$ cat src/rtl/alu_result_buffer.sv
// Two-entry in-order result buffer; every output is driven from a flop.
// Optional feature macro ALU_RESULT_FLAGS_EN stores zero/negative flags alongside each entry.
module alu_result_buffer #(
  parameter int size = 4
) (
  input  logic            clk,
  input  logic            reset,
  input  logic            flush,
  input  logic [size-1:0] result,
  input  logic            in_valid,
  output logic            in_ready,
  output logic [size-1:0] out_data,
  output logic            out_valid,
  input  logic            out_ready,
  output logic            out_zero,
  output logic            out_neg,
  output logic [1:0]      count
);

  logic [size-1:0] head_q, head_d;
  logic [size-1:0] tail_q, tail_d;
  logic [1:0]      count_q, count_d;
  logic            valid_q, valid_d;
  logic            ready_q, ready_d;
  logic            push_s;
  logic            pop_s;
  logic            load_head_s;
  logic            load_tail_s;
  logic            shift_s;

  assign push_s = in_valid & ready_q;
  assign pop_s  = valid_q & out_ready;

  // Next-state for count and the two data slots; head_q is the visible head
  always_comb begin
    count_d     = count_q;
    head_d      = head_q;
    tail_d      = tail_q;
    load_head_s = 1'b0;
    load_tail_s = 1'b0;
    shift_s     = 1'b0;
    if (flush) begin
      count_d = 2'd0;
    end else begin
      case ({push_s, pop_s})
        2'b10: begin
          count_d = count_q + 2'd1;
          if (count_q == 2'd0) begin
            load_head_s = 1'b1;
          end else begin
            load_tail_s = 1'b1;
          end
        end
        2'b01: begin
          count_d = count_q - 2'd1;
          // Popping the last entry leaves the head register holding its value
          if (count_q == 2'd2) begin
            shift_s = 1'b1;
          end else begin
            shift_s = 1'b0;
          end
        end
        2'b11: begin
          // Only reachable at count 1: the new result replaces the departing head
          count_d     = count_q;
          load_head_s = 1'b1;
        end
        default: begin
          count_d = count_q;
        end
      endcase
    end
    if (load_head_s) begin
      head_d = result;
    end else if (shift_s) begin
      head_d = tail_q;
    end else begin
      head_d = head_q;
    end
    if (load_tail_s) begin
      tail_d = result;
    end else begin
      tail_d = tail_q;
    end
    valid_d = (count_d != 2'd0);
    ready_d = (count_d != 2'd2);
  end

  // State registers with synchronous reset
  always_ff @(posedge clk) begin
    if (reset) begin
      head_q  <= {size{1'b0}};
      tail_q  <= {size{1'b0}};
      count_q <= 2'd0;
      valid_q <= 1'b0;
      ready_q <= 1'b1;
    end else begin
      head_q  <= head_d;
      tail_q  <= tail_d;
      count_q <= count_d;
      valid_q <= valid_d;
      ready_q <= ready_d;
    end
  end

  assign in_ready  = ready_q;
  assign out_data  = head_q;
  assign out_valid = valid_q;
  assign count     = count_q;

`ifdef ALU_RESULT_FLAGS_EN
  function automatic logic zero_of(input logic [size-1:0] val);
    return (val == {size{1'b0}});
  endfunction

  function automatic logic neg_of(input logic [size-1:0] val);
    return val[size-1];
  endfunction

  logic head_zero_q, head_zero_d;
  logic head_neg_q,  head_neg_d;
  logic tail_zero_q, tail_zero_d;
  logic tail_neg_q,  tail_neg_d;

  // Flags follow their data entry through the same load/shift decisions
  always_comb begin
    head_zero_d = head_zero_q;
    head_neg_d  = head_neg_q;
    tail_zero_d = tail_zero_q;
    tail_neg_d  = tail_neg_q;
    if (load_head_s) begin
      head_zero_d = zero_of(result);
      head_neg_d  = neg_of(result);
    end else if (shift_s) begin
      head_zero_d = tail_zero_q;
      head_neg_d  = tail_neg_q;
    end else begin
      head_zero_d = head_zero_q;
      head_neg_d  = head_neg_q;
    end
    if (load_tail_s) begin
      tail_zero_d = zero_of(result);
      tail_neg_d  = neg_of(result);
    end else begin
      tail_zero_d = tail_zero_q;
      tail_neg_d  = tail_neg_q;
    end
  end

  // Flag registers with synchronous reset
  always_ff @(posedge clk) begin
    if (reset) begin
      head_zero_q <= 1'b0;
      head_neg_q  <= 1'b0;
      tail_zero_q <= 1'b0;
      tail_neg_q  <= 1'b0;
    end else begin
      head_zero_q <= head_zero_d;
      head_neg_q  <= head_neg_d;
      tail_zero_q <= tail_zero_d;
      tail_neg_q  <= tail_neg_d;
    end
  end

  assign out_zero = head_zero_q;
  assign out_neg  = head_neg_q;
`else
  assign out_zero = 1'b0;
  assign out_neg  = 1'b0;
`endif

endmodule

$ cat config.mk
export PLATFORM = ihp-sg13g2
export DESIGN_NAME = alu_result_buffer
export DESIGN_NICKNAME = d
export VERILOG_FILES = /design/src/rtl/alu_result_buffer.sv
export SDC_FILE = /design/constraint.sdc
export NUM_CORES = 1
export LEC_CHECK = 0
export ABC_AREA = 1
export CAP_MARGIN = 20
export CORE_AREA = 20 20 83 86
export CTS_BUF_LIST = sg13g2_buf_4
export CTS_CLUSTER_DIAMETER = 30
export DETAILED_ROUTE_END_ITERATION = 10
export DIE_AREA = 0 0 103 106
export DONT_BUFFER_PORTS = 1
export GPL_TIMING_DRIVEN = 0
export PLACE_DENSITY = 0.58
export SLEW_MARGIN = 30
export SYNTH_ARGS = -nofsm -noshare
export SYNTH_HDL_FRONTEND = slang
export SYNTH_SLANG_ARGS = --single-unit
$ cat constraint.sdc
create_clock -name clk -period 1 [get_ports clk]
set_input_delay 0.1 -clock clk [delete_from_list [all_inputs] [get_ports clk]]
set_output_delay 0.1 -clock clk [all_outputs]
set_load 0.01 [all_outputs]
Yosys cells after proc, flatten, opt, wreduce, memory -nomap -nowiden
Index checks and enable logic that the tools add are counted.

word-level totals
  bits in latches = 0
  register bits after elaboration = 12
  RAM bits = 0
  ROM bits = 0
  output and inout port bits = 10
  memories = 0
  word-level logic and storage cells = 30
  input bits = 9

cells by class
  eq/ne operators = 5
  div/mod/pow operators = 0
  mux-type cells = 13
  $lt $le $gt $ge = 0
  $add $sub $neg = 2
  bitwise gates (word level) = 2
  shift-type cells = 0
  reduce and logical (&&, ||, !) cells = 3
  multipliers = 0

operators by type and width
  operator             number
  $mux 1               8
  $mux 4               2
  $eq 2x2->1 const B   3
  $pmux 2 s2           1
  $reduce_bool 2->1    2
  $add 2x1->2 const B  1
  $and 1x1->1          2
  $eq 2x1->1 const B   1
  $logic_not 2->1      1
  $mux 2               1
  $ne 2x2->1 const B   1
  $pmux 1 s2           1
  $sub 2x1->2 const B  1

Depth between registers and ports, before layout
Gate-level depths: netlist of run 1.

  depth after elaboration = 6
  depth in mapped cells = 7

Least setup slack after synthesis of run 1
OpenSTA, ideal clock, no wires.

  path type = flip-flop to flip-flop
  start point = register count_q[0] (netlist: count[0])
  end point = register head_q[0] (netlist: out_data[0])
  cell stages (with the launch flop) = 6
  path slack = 81 ps
  buffers on the path = 0
  data arrival time = 801 ps
  setup time = 118 ps
  period minus slack after synthesis = 919 ps
  cell sequence = dfrbpq_1 o21ai_1 nand2_2 nor2b_2 nor2_1 nor2_1

on the way
  cells in the longest elaborated chain, start to end = 5
  elaborated cells on any way between the ends = 10

RTL lines
  what                                           line    text
  start, declared                                22      logic [1:0] count_q, count_d;
  start signal, assigned                         100     count_q <= count_d;
  $logic_not 2->1 or $eq 2x2->1 (tied branches)  48, 57
  $mux 1 (on tied branches)                      48, 57
  $pmux 1 s2 or $mux 1 (tied branches)           45      case ({push_s, pop_s})
  $mux 1                                         42      if (flush) begin
  $mux 4 or $reduce_bool 2->1 (tied branches)    -
  end signal, assigned                           92      head_q <= {size{1'b0}};
  end, declared                                  20      logic [size-1:0] head_q, head_d;

Parallel ways exist; a longest one is shown, timed or not.
A chain may end at the register's enable or synchronous reset.

Worst setup path in the final report of run 1
  start point = register count_q[0] (netlist: count[0])
  end point = register head_q[1] (netlist: out_data[1])

Same word-level chain as after synthesis.

==> key figures, run 1 <==
STA
  – RSZ-0062 raised after global routing: yes
  – Fmax: 1090 MHz
  – Slew Limit Fails: 0
  – Max-fanout violation count: 0
  – Tmin final: 914 ps
  – Fin. Hold Viols: 0
  – Hold_ws: 52.5 ps
  – Final Cycle Share: around nine tenths
  – Clk_skew: approximately 0.56 ps
  – Worst slew margin: between 90% and 100%
  – Slew @ Worst Pin: around 210 ps
  – Setup TNS: 0 ps
  – # setup viols final: 0

Pwr
  – Power density over cell area: 673 nW/um^2
  – Max VDD drop: 9.47 mV
  – Leak pwr: ~150 nW

Cells and area
  – ANT cells: 0
  – Sequential Area: 595 um^2
  – Final net count: 131
  – Multi-input logic area: 557 um^2
  – Final std cells w/o fill: 120
  – Area Overhead vs Synth: 20.4%
  – Share of layout cells above drive strength 1: 20.0%
  – Design area: 1500 um^2
  – Fill count: between 200 and 250

Worst setup path
  – Reg2Reg Launch Point: count[0]$_SDFF_PP0_
  – Highest fanout seen on the critical path: 5
  – Endpoint class of the critical path: register
  – WS Path Type: reg2reg
  – Reg2reg end: out_data[1]$_SDFFE_PP0P_
  – Worst reg2reg setup slack: 90 ps
  – Worst path required time: 1050 ps
  – Nature of the critical path startpoint: register
  – Worst Setup EP: out_data[1]$_SDFFE_PP0P_
  – WP data arrival: 970 ps
  – R2R cell count: 7
  – Worst Setup SP: count[0]$_SDFF_PP0_

Placement
  – Post-DP HPWL: between 1500 and 2000 um
  – Gp weighted congestion: 0.478
  – # port buffers: 0
  – Placed Area: about 1300 um^2
  – Dpl cells: 106

Clock network
  – H-tree depth: 1
  – CTS Buf Count: 3
  – Clock Path Buffers: 2
  – CTS Root Cell: buf_4
  – Clk slew on worst S/H paths: around 40 ps
  – CTS Sinks: 12
  – Worst-Skew Late Latency: 170 ps
  – CTS tree: done

Floorplan
  – Die width: 103 um
  – Starting Density: 33.0%
  – Total die area: 10900 um^2
  – N_taps: 0
  – Boundary pin count: 19
  – Core ar.: 3770 um^2
  – Row count: 16
  – Die Ht: 106 um

Route
  – Drt first pass iters: 4
  – Vias per cell: 4.88
  – # DRC: 0
  – Avg WL per Cell: 18.3 um
  – DRT iter0 DRCs: 40
  – DRT Wirelength: 2200 um
  – Post-route ant nets: 0
  – Vias after detailed routing: slightly below 600

Yosys
  – Post-synth design cell area: 1250 um^2
  – Mapped Cells: 93
  – Yosys warns: 1
  – Avg Cell Area, Syn: 13.4 um^2
  – Yosys reg bits: 12
  – Yosys cell types: 18
  – Sequential share of the synthesized area: 47.2%

Global route
  – Largest net degree at the start of global routing: 9
  – First-pass GRT wire length: 3590 um
  – Antenna violations before repair: 0
  – Grt ovf: 0
  – GRT Total Usage: just over 3%
  – Vias in the first global route: between 600 and 700

Min path
  – Hold crit path type: in2reg

Outcome
  – Status: completed

Job
  – Max-Cap Viols: 0
placed cells by master, fill, tap and decap left out:
cell type	count
a21oi_1	1
buf_1	8
buf_2	4
buf_4	4
dfrbpq_1	8
dfrbpq_2	4
dlygate4sd3_1	1
inv_1	13
inv_2	1
nand2_1	12
nand2_2	7
nand2b_2	1
nand3_1	13
nand4_1	1
nor2_1	17
nor2_2	2
nor2b_1	1
nor2b_2	1
nor3_1	4
o21ai_1	1
tiehi	12
tielo	2
xnor2_1	2
logic make-up after synthesis:
kind of cell	share of synthesized area (%)
buffers and inverters	7.28
XOR/XNOR	2.33
AO/OA/AOI/OAI	1.46
flip-flops	47.2
other	1.16
AND/OR/NAND/NOR	40.6
critical path, stage by stage, from the launching register on:
cell and delay [ps]:
dfrbpq_2 220, o21ai_1 150, buf_2 130, buf_2 80, nand3_1 80, nand2_2 50
nor2_1 30, nor2_1 50
synthesized netlist by cell type:
| cell | n | area (um^2) |
|---|---|---|
| nor2_1 | 18 | 131 |
| inv_1 | 14 | 76.2 |
| nand3_1 | 13 | 118 |
| dfrbpq_1 | 12 | 588 |
| nand2_1 | 12 | 87.1 |
| nand2_2 | 7 | 76.2 |
| nor3_1 | 4 | 36.3 |
| buf_1 | 2 | 14.5 |
| xnor2_1 | 2 | 29.0 |
| a21oi_1 | 1 | 9.07 |
| nand2b_2 | 1 | 14.5 |
| nand4_1 | 1 | 10.9 |
| nor2_2 | 1 | 10.9 |
| nor2b_1 | 1 | 9.07 |
| nor2b_2 | 1 | 12.7 |
| o21ai_1 | 1 | 9.07 |
| tiehi | 1 | 7.26 |
| tielo | 1 | 7.26 |
worst min-delay path by stage:
stage	start	to	cells after the start
3_5_place_dp	reset	tail_q[1]$_SDFFE_PP0P_	1
3_3_place_gp	reset	tail_q[1]$_SDFFE_PP0P_	1
4_1_cts	reset	tail_q[1]$_SDFFE_PP0P_	1
2_1_floorplan	reset	tail_q[0]$_SDFFE_PP0P_	1
6_report	result[2]	tail_q[2]$_SDFFE_PP0P_	2
5_1_grt	result[3]	tail_q[3]$_SDFFE_PP0P_	2
final cells by class:
type                    instances  share of cell area (%)
inverters                      14                    5.20
plain buffers                   2                   0.967
multi-input cells              63                    37.1
clock buffers                   3                    2.90
flip-flops and latches         12                    39.7
repair buffers                 12                    7.38
tie cells                      14                    6.77
per-stage QoR:
stage          setup WS [ps]  power (mW)  util, %
3_5_place_dp            -123       0.789     35.5
3_3_place_gp           -89.2       0.786     35.3
4_1_cts                0.477        1.01     37.8
5_1_grt                -21.6        1.06     39.8
2_1_floorplan           81.0       0.771        -
6_report                86.0        1.01     39.8
routing by layer:
metal / vias up / track usage [%] / wire length (um)
Metal1: 335 / - / -
Metal2: 239 / 8.83 / 1320
Metal3: 12 / 4.25 / 792
Metal4: 0 / 0 / 86
Metal5: - / 0 / 0
flip-flops by register name (all words and copies together) (netlist names):
name	flops
out_data	4
count	2
out_valid	1
in_ready	1
tail_q	4
report_power, final:
group / internal, mW / switching (mW)
clock: 0.110 / 0.0954
sequential: 0.679 / 0.0166
combinational: 0.0489 / 0.0601
repair_timing:
action / CTS / global route
pin swaps: 3 / 2
hold endpoints to repair: 4 / 4
setup endpoints to repair: 8 / 8
setup buffers: 5 / 5
resized for setup: 3 / 9
Power figures use the tool's default switching activity.
==> inputs of run 2 (changes only) <==
--- a/config.mk
+++ b/config.mk
@@ -14,7 +14,6 @@
 export DIE_AREA = 0 0 103 106
 export DONT_BUFFER_PORTS = 1
 export GPL_TIMING_DRIVEN = 0
-export PLACE_DENSITY = 0.58
 export SLEW_MARGIN = 30
 export SYNTH_ARGS = -nofsm -noshare
 export SYNTH_HDL_FRONTEND = slang
==> run 2 against run 1 <==
Compared with the run above: routed wire length up 11%; clock power hardly changed; combinational power rose by 12%; critical endpoint is now out_valid$_SDFF_PP0_; flip-flop and latch count stayed put; die area is the same; clock skew increased by 0.63 ps; final cell count up 3.3%; global-route usage hardly changed; critical path depth increased by 1; maximum frequency down 5.1%; critical path type unchanged; setup slack got worse by 49 ps; hold slack got worse by 0.66 ps.
==> key figures, run 2 (synthesized netlist as in run 1, its figures left out) <==
Outcome
  – Status: completed

Placement
  – Worst slack, placed: -122 ps (+0.975 ps)
  – Post-DP HPWL: 1670 um (-1.5%)
  – Dpl cells: 106 (unchanged)
  – # port buffers: 0 (unchanged)
  – Gp weighted congestion: 0.480 (+0.48%)

Job
  – Max-Cap Viols: 0 (unchanged)

Global route
  – First-pass GRT wire length: 3610 um (+0.61%)
  – GRT Total Usage: 3.08% (-0.0096 points)
  – Antenna violations before repair: 0 (unchanged)
  – Largest net degree at the start of global routing: 9 (unchanged)
  – Vias in the first global route: 634 (-1.1%)
  – Grt ovf: 0 (unchanged)

Cells and area
  – Area Overhead vs Synth: 24.2%
  – Final net count: 135 (+3.1%)
  – Share of layout cells above drive strength 1: 21.8% (+1.8 points)
  – Final std cells w/o fill: 124 (+3.3%)
  – Most common cell after layout, fill and taps aside: nor2_1
  – Commonest non-fill, non-tap cells in the layout: nor2_1, nand3_1, inv_1
  – ANT cells: 0 (unchanged)

Min path
  – Hold crit path type: in2reg

STA
  – Slew @ Worst Pin: 140 ps (-67.3 ps)
  – Worst slew margin: 94.4% (+2.7 points)
  – Clk_skew: 1.19 ps (+0.628 ps)
  – Slew Limit Fails: 0 (unchanged)
  – RSZ-0062 raised after global routing: yes
  – PnR worst setup slack: 36.5 ps (-49.5 ps)
  – Fmax: 1040 MHz (-5.1%)
  – Tmin final: 963 ps (+49.5 ps)
  – Fin. Hold Viols: 0 (unchanged)
  – Max-fanout violation count: 0 (unchanged)
  – # setup viols final: 0 (unchanged)
  – Setup TNS: 0 ps (unchanged)
  – Final Cycle Share: 96.3% (+4.9 points)

Floorplan
  – Die Ht: 106 um (unchanged)
  – Total die area: 10900 um^2 (unchanged)
  – N_taps: 0 (unchanged)
  – Starting Density: 33.0% (unchanged)
  – Row count: 16 (unchanged)
  – Die width: 103 um (unchanged)
  – Boundary pin count: 19 (unchanged)
  – Core ar.: 3770 um^2 (unchanged)

Worst setup path
  – Worst path required time: 1050 ps (about the same)
  – WS Path Type: reg2reg
  – Endpoint class of the critical path: register
  – Highest fanout seen on the critical path: 3 (-2)
  – Worst reg2reg setup slack: 40 ps (-50 ps)
  – WP data arrival: 1020 ps (+50 ps)
  – Nature of the critical path startpoint: register

Clock network
  – CTS tree: done
  – H-tree depth: 1 (unchanged)
  – Clk slew on worst S/H paths: 40 ps (about the same)
  – CTS Sinks: 12 (unchanged)
  – CTS Root Cell: buf_4
  – Clock Path Buffers: 2 (unchanged)
  – Worst-Skew Late Latency: 170 ps (about the same)
  – CTS Buf Count: 3 (unchanged)

Route
  – Drt first pass iters: 4 (unchanged)
  – Vias per cell: 5.20 (+6.5%)
  – DRT iter0 DRCs: 89 (+120%)
  – # DRC: 0 (unchanged)
  – Avg WL per Cell: 19.8 um (+7.9%)
  – DRT Wirelength: 2450 um (+11%)
  – Vias after detailed routing: 645 (+10%)
  – Post-route ant nets: 0 (unchanged)

Pwr
  – Leak pwr: 145 nW (-1.2%)
  – Power density over cell area: 662 nW/um^2 (-1.7%)
  – Overall Power: 1.02 mW (+1.4%)
  – Max VDD drop: 9.06 mV (-4.3%)
run 2: cell count changes in the layout (fill, tap and decap cells not counted):
cell | before | now
nor2_2 | 2 | 4
buf_4 | 4 | 3
buf_1 | 8 | 11
buf_2 | 4 | 5
buf_8 | 0 | 1
nor2_1 | 17 | 15
run 2: what timing repair did:
item / in CTS / in global routing
gates cloned: 0 / 0
pin swaps: 3 / 5
endpoints found under the setup margin: 8 / 8
endpoints found under the hold margin: 4 / 0
resized for setup: 1 / 14
hold buffers: 1 / 0
setup buffers: 6 / 8
run 2: path summary, 6_finish.rpt:
path | start | cells after the start | end
setup reg to reg | out_valid$_SDFF_PP0_ | 8 | out_valid$_SDFF_PP0_
hold / removal | result[0] | 2 | tail_q[0]$_SDFFE_PP0P_
hold reg to reg | tail_q[0]$_SDFFE_PP0P_ | 2 | tail_q[0]$_SDFFE_PP0P_
setup / recovery | out_valid$_SDFF_PP0_ | 8 | out_valid$_SDFF_PP0_
run 2: power by group:
group	internal, mW	total (mW)	switching, mW
Combinational	0.0548	0.122	0.0668
Sequential	0.679	0.695	0.0166
Clock	0.110	0.207	0.0965
run 2: metrics by stage:
stage / hold WS, ps / util, % / instance area [um^2]
after global routing: 53.0 / 41.0 / 1550
after detailed placement: 166 / 35.5 / 1340
final: 51.9 / 41.0 / 1550
after global placement: 165 / 35.3 / 1330
after CTS: 49.2 / 38.3 / 1450
after floorplan: 159 / - / 1330
run 2: critical path, stage by stage (launching register included):
cell and delay [ps]:
dfrbpq_2 210, nand2_2 80, buf_2 90, buf_1 70, nand3_1 50, nand2_1 90, nand2_1 60, nand3_1 130
nand2_1 60
run 2: routing by layer:
layer | GRT usage (%) | vias up | routed length (um)
Metal5 | 0 | - | 0
Metal4 | 0 | 0 | 136
Metal3 | 4.41 | 26 | 912
Metal2 | 8.55 | 275 | 1400
Metal1 | - | 344 | -
run 2: layout make-up:
class	count	area, um^2
multi-input cells	63	564
clock buffers	3	43.5
fillers	244	2230
inverters	14	78.0
tie cells	14	102
flip-flops and latches	12	595
plain buffers	2	14.5
repair buffers	16	151
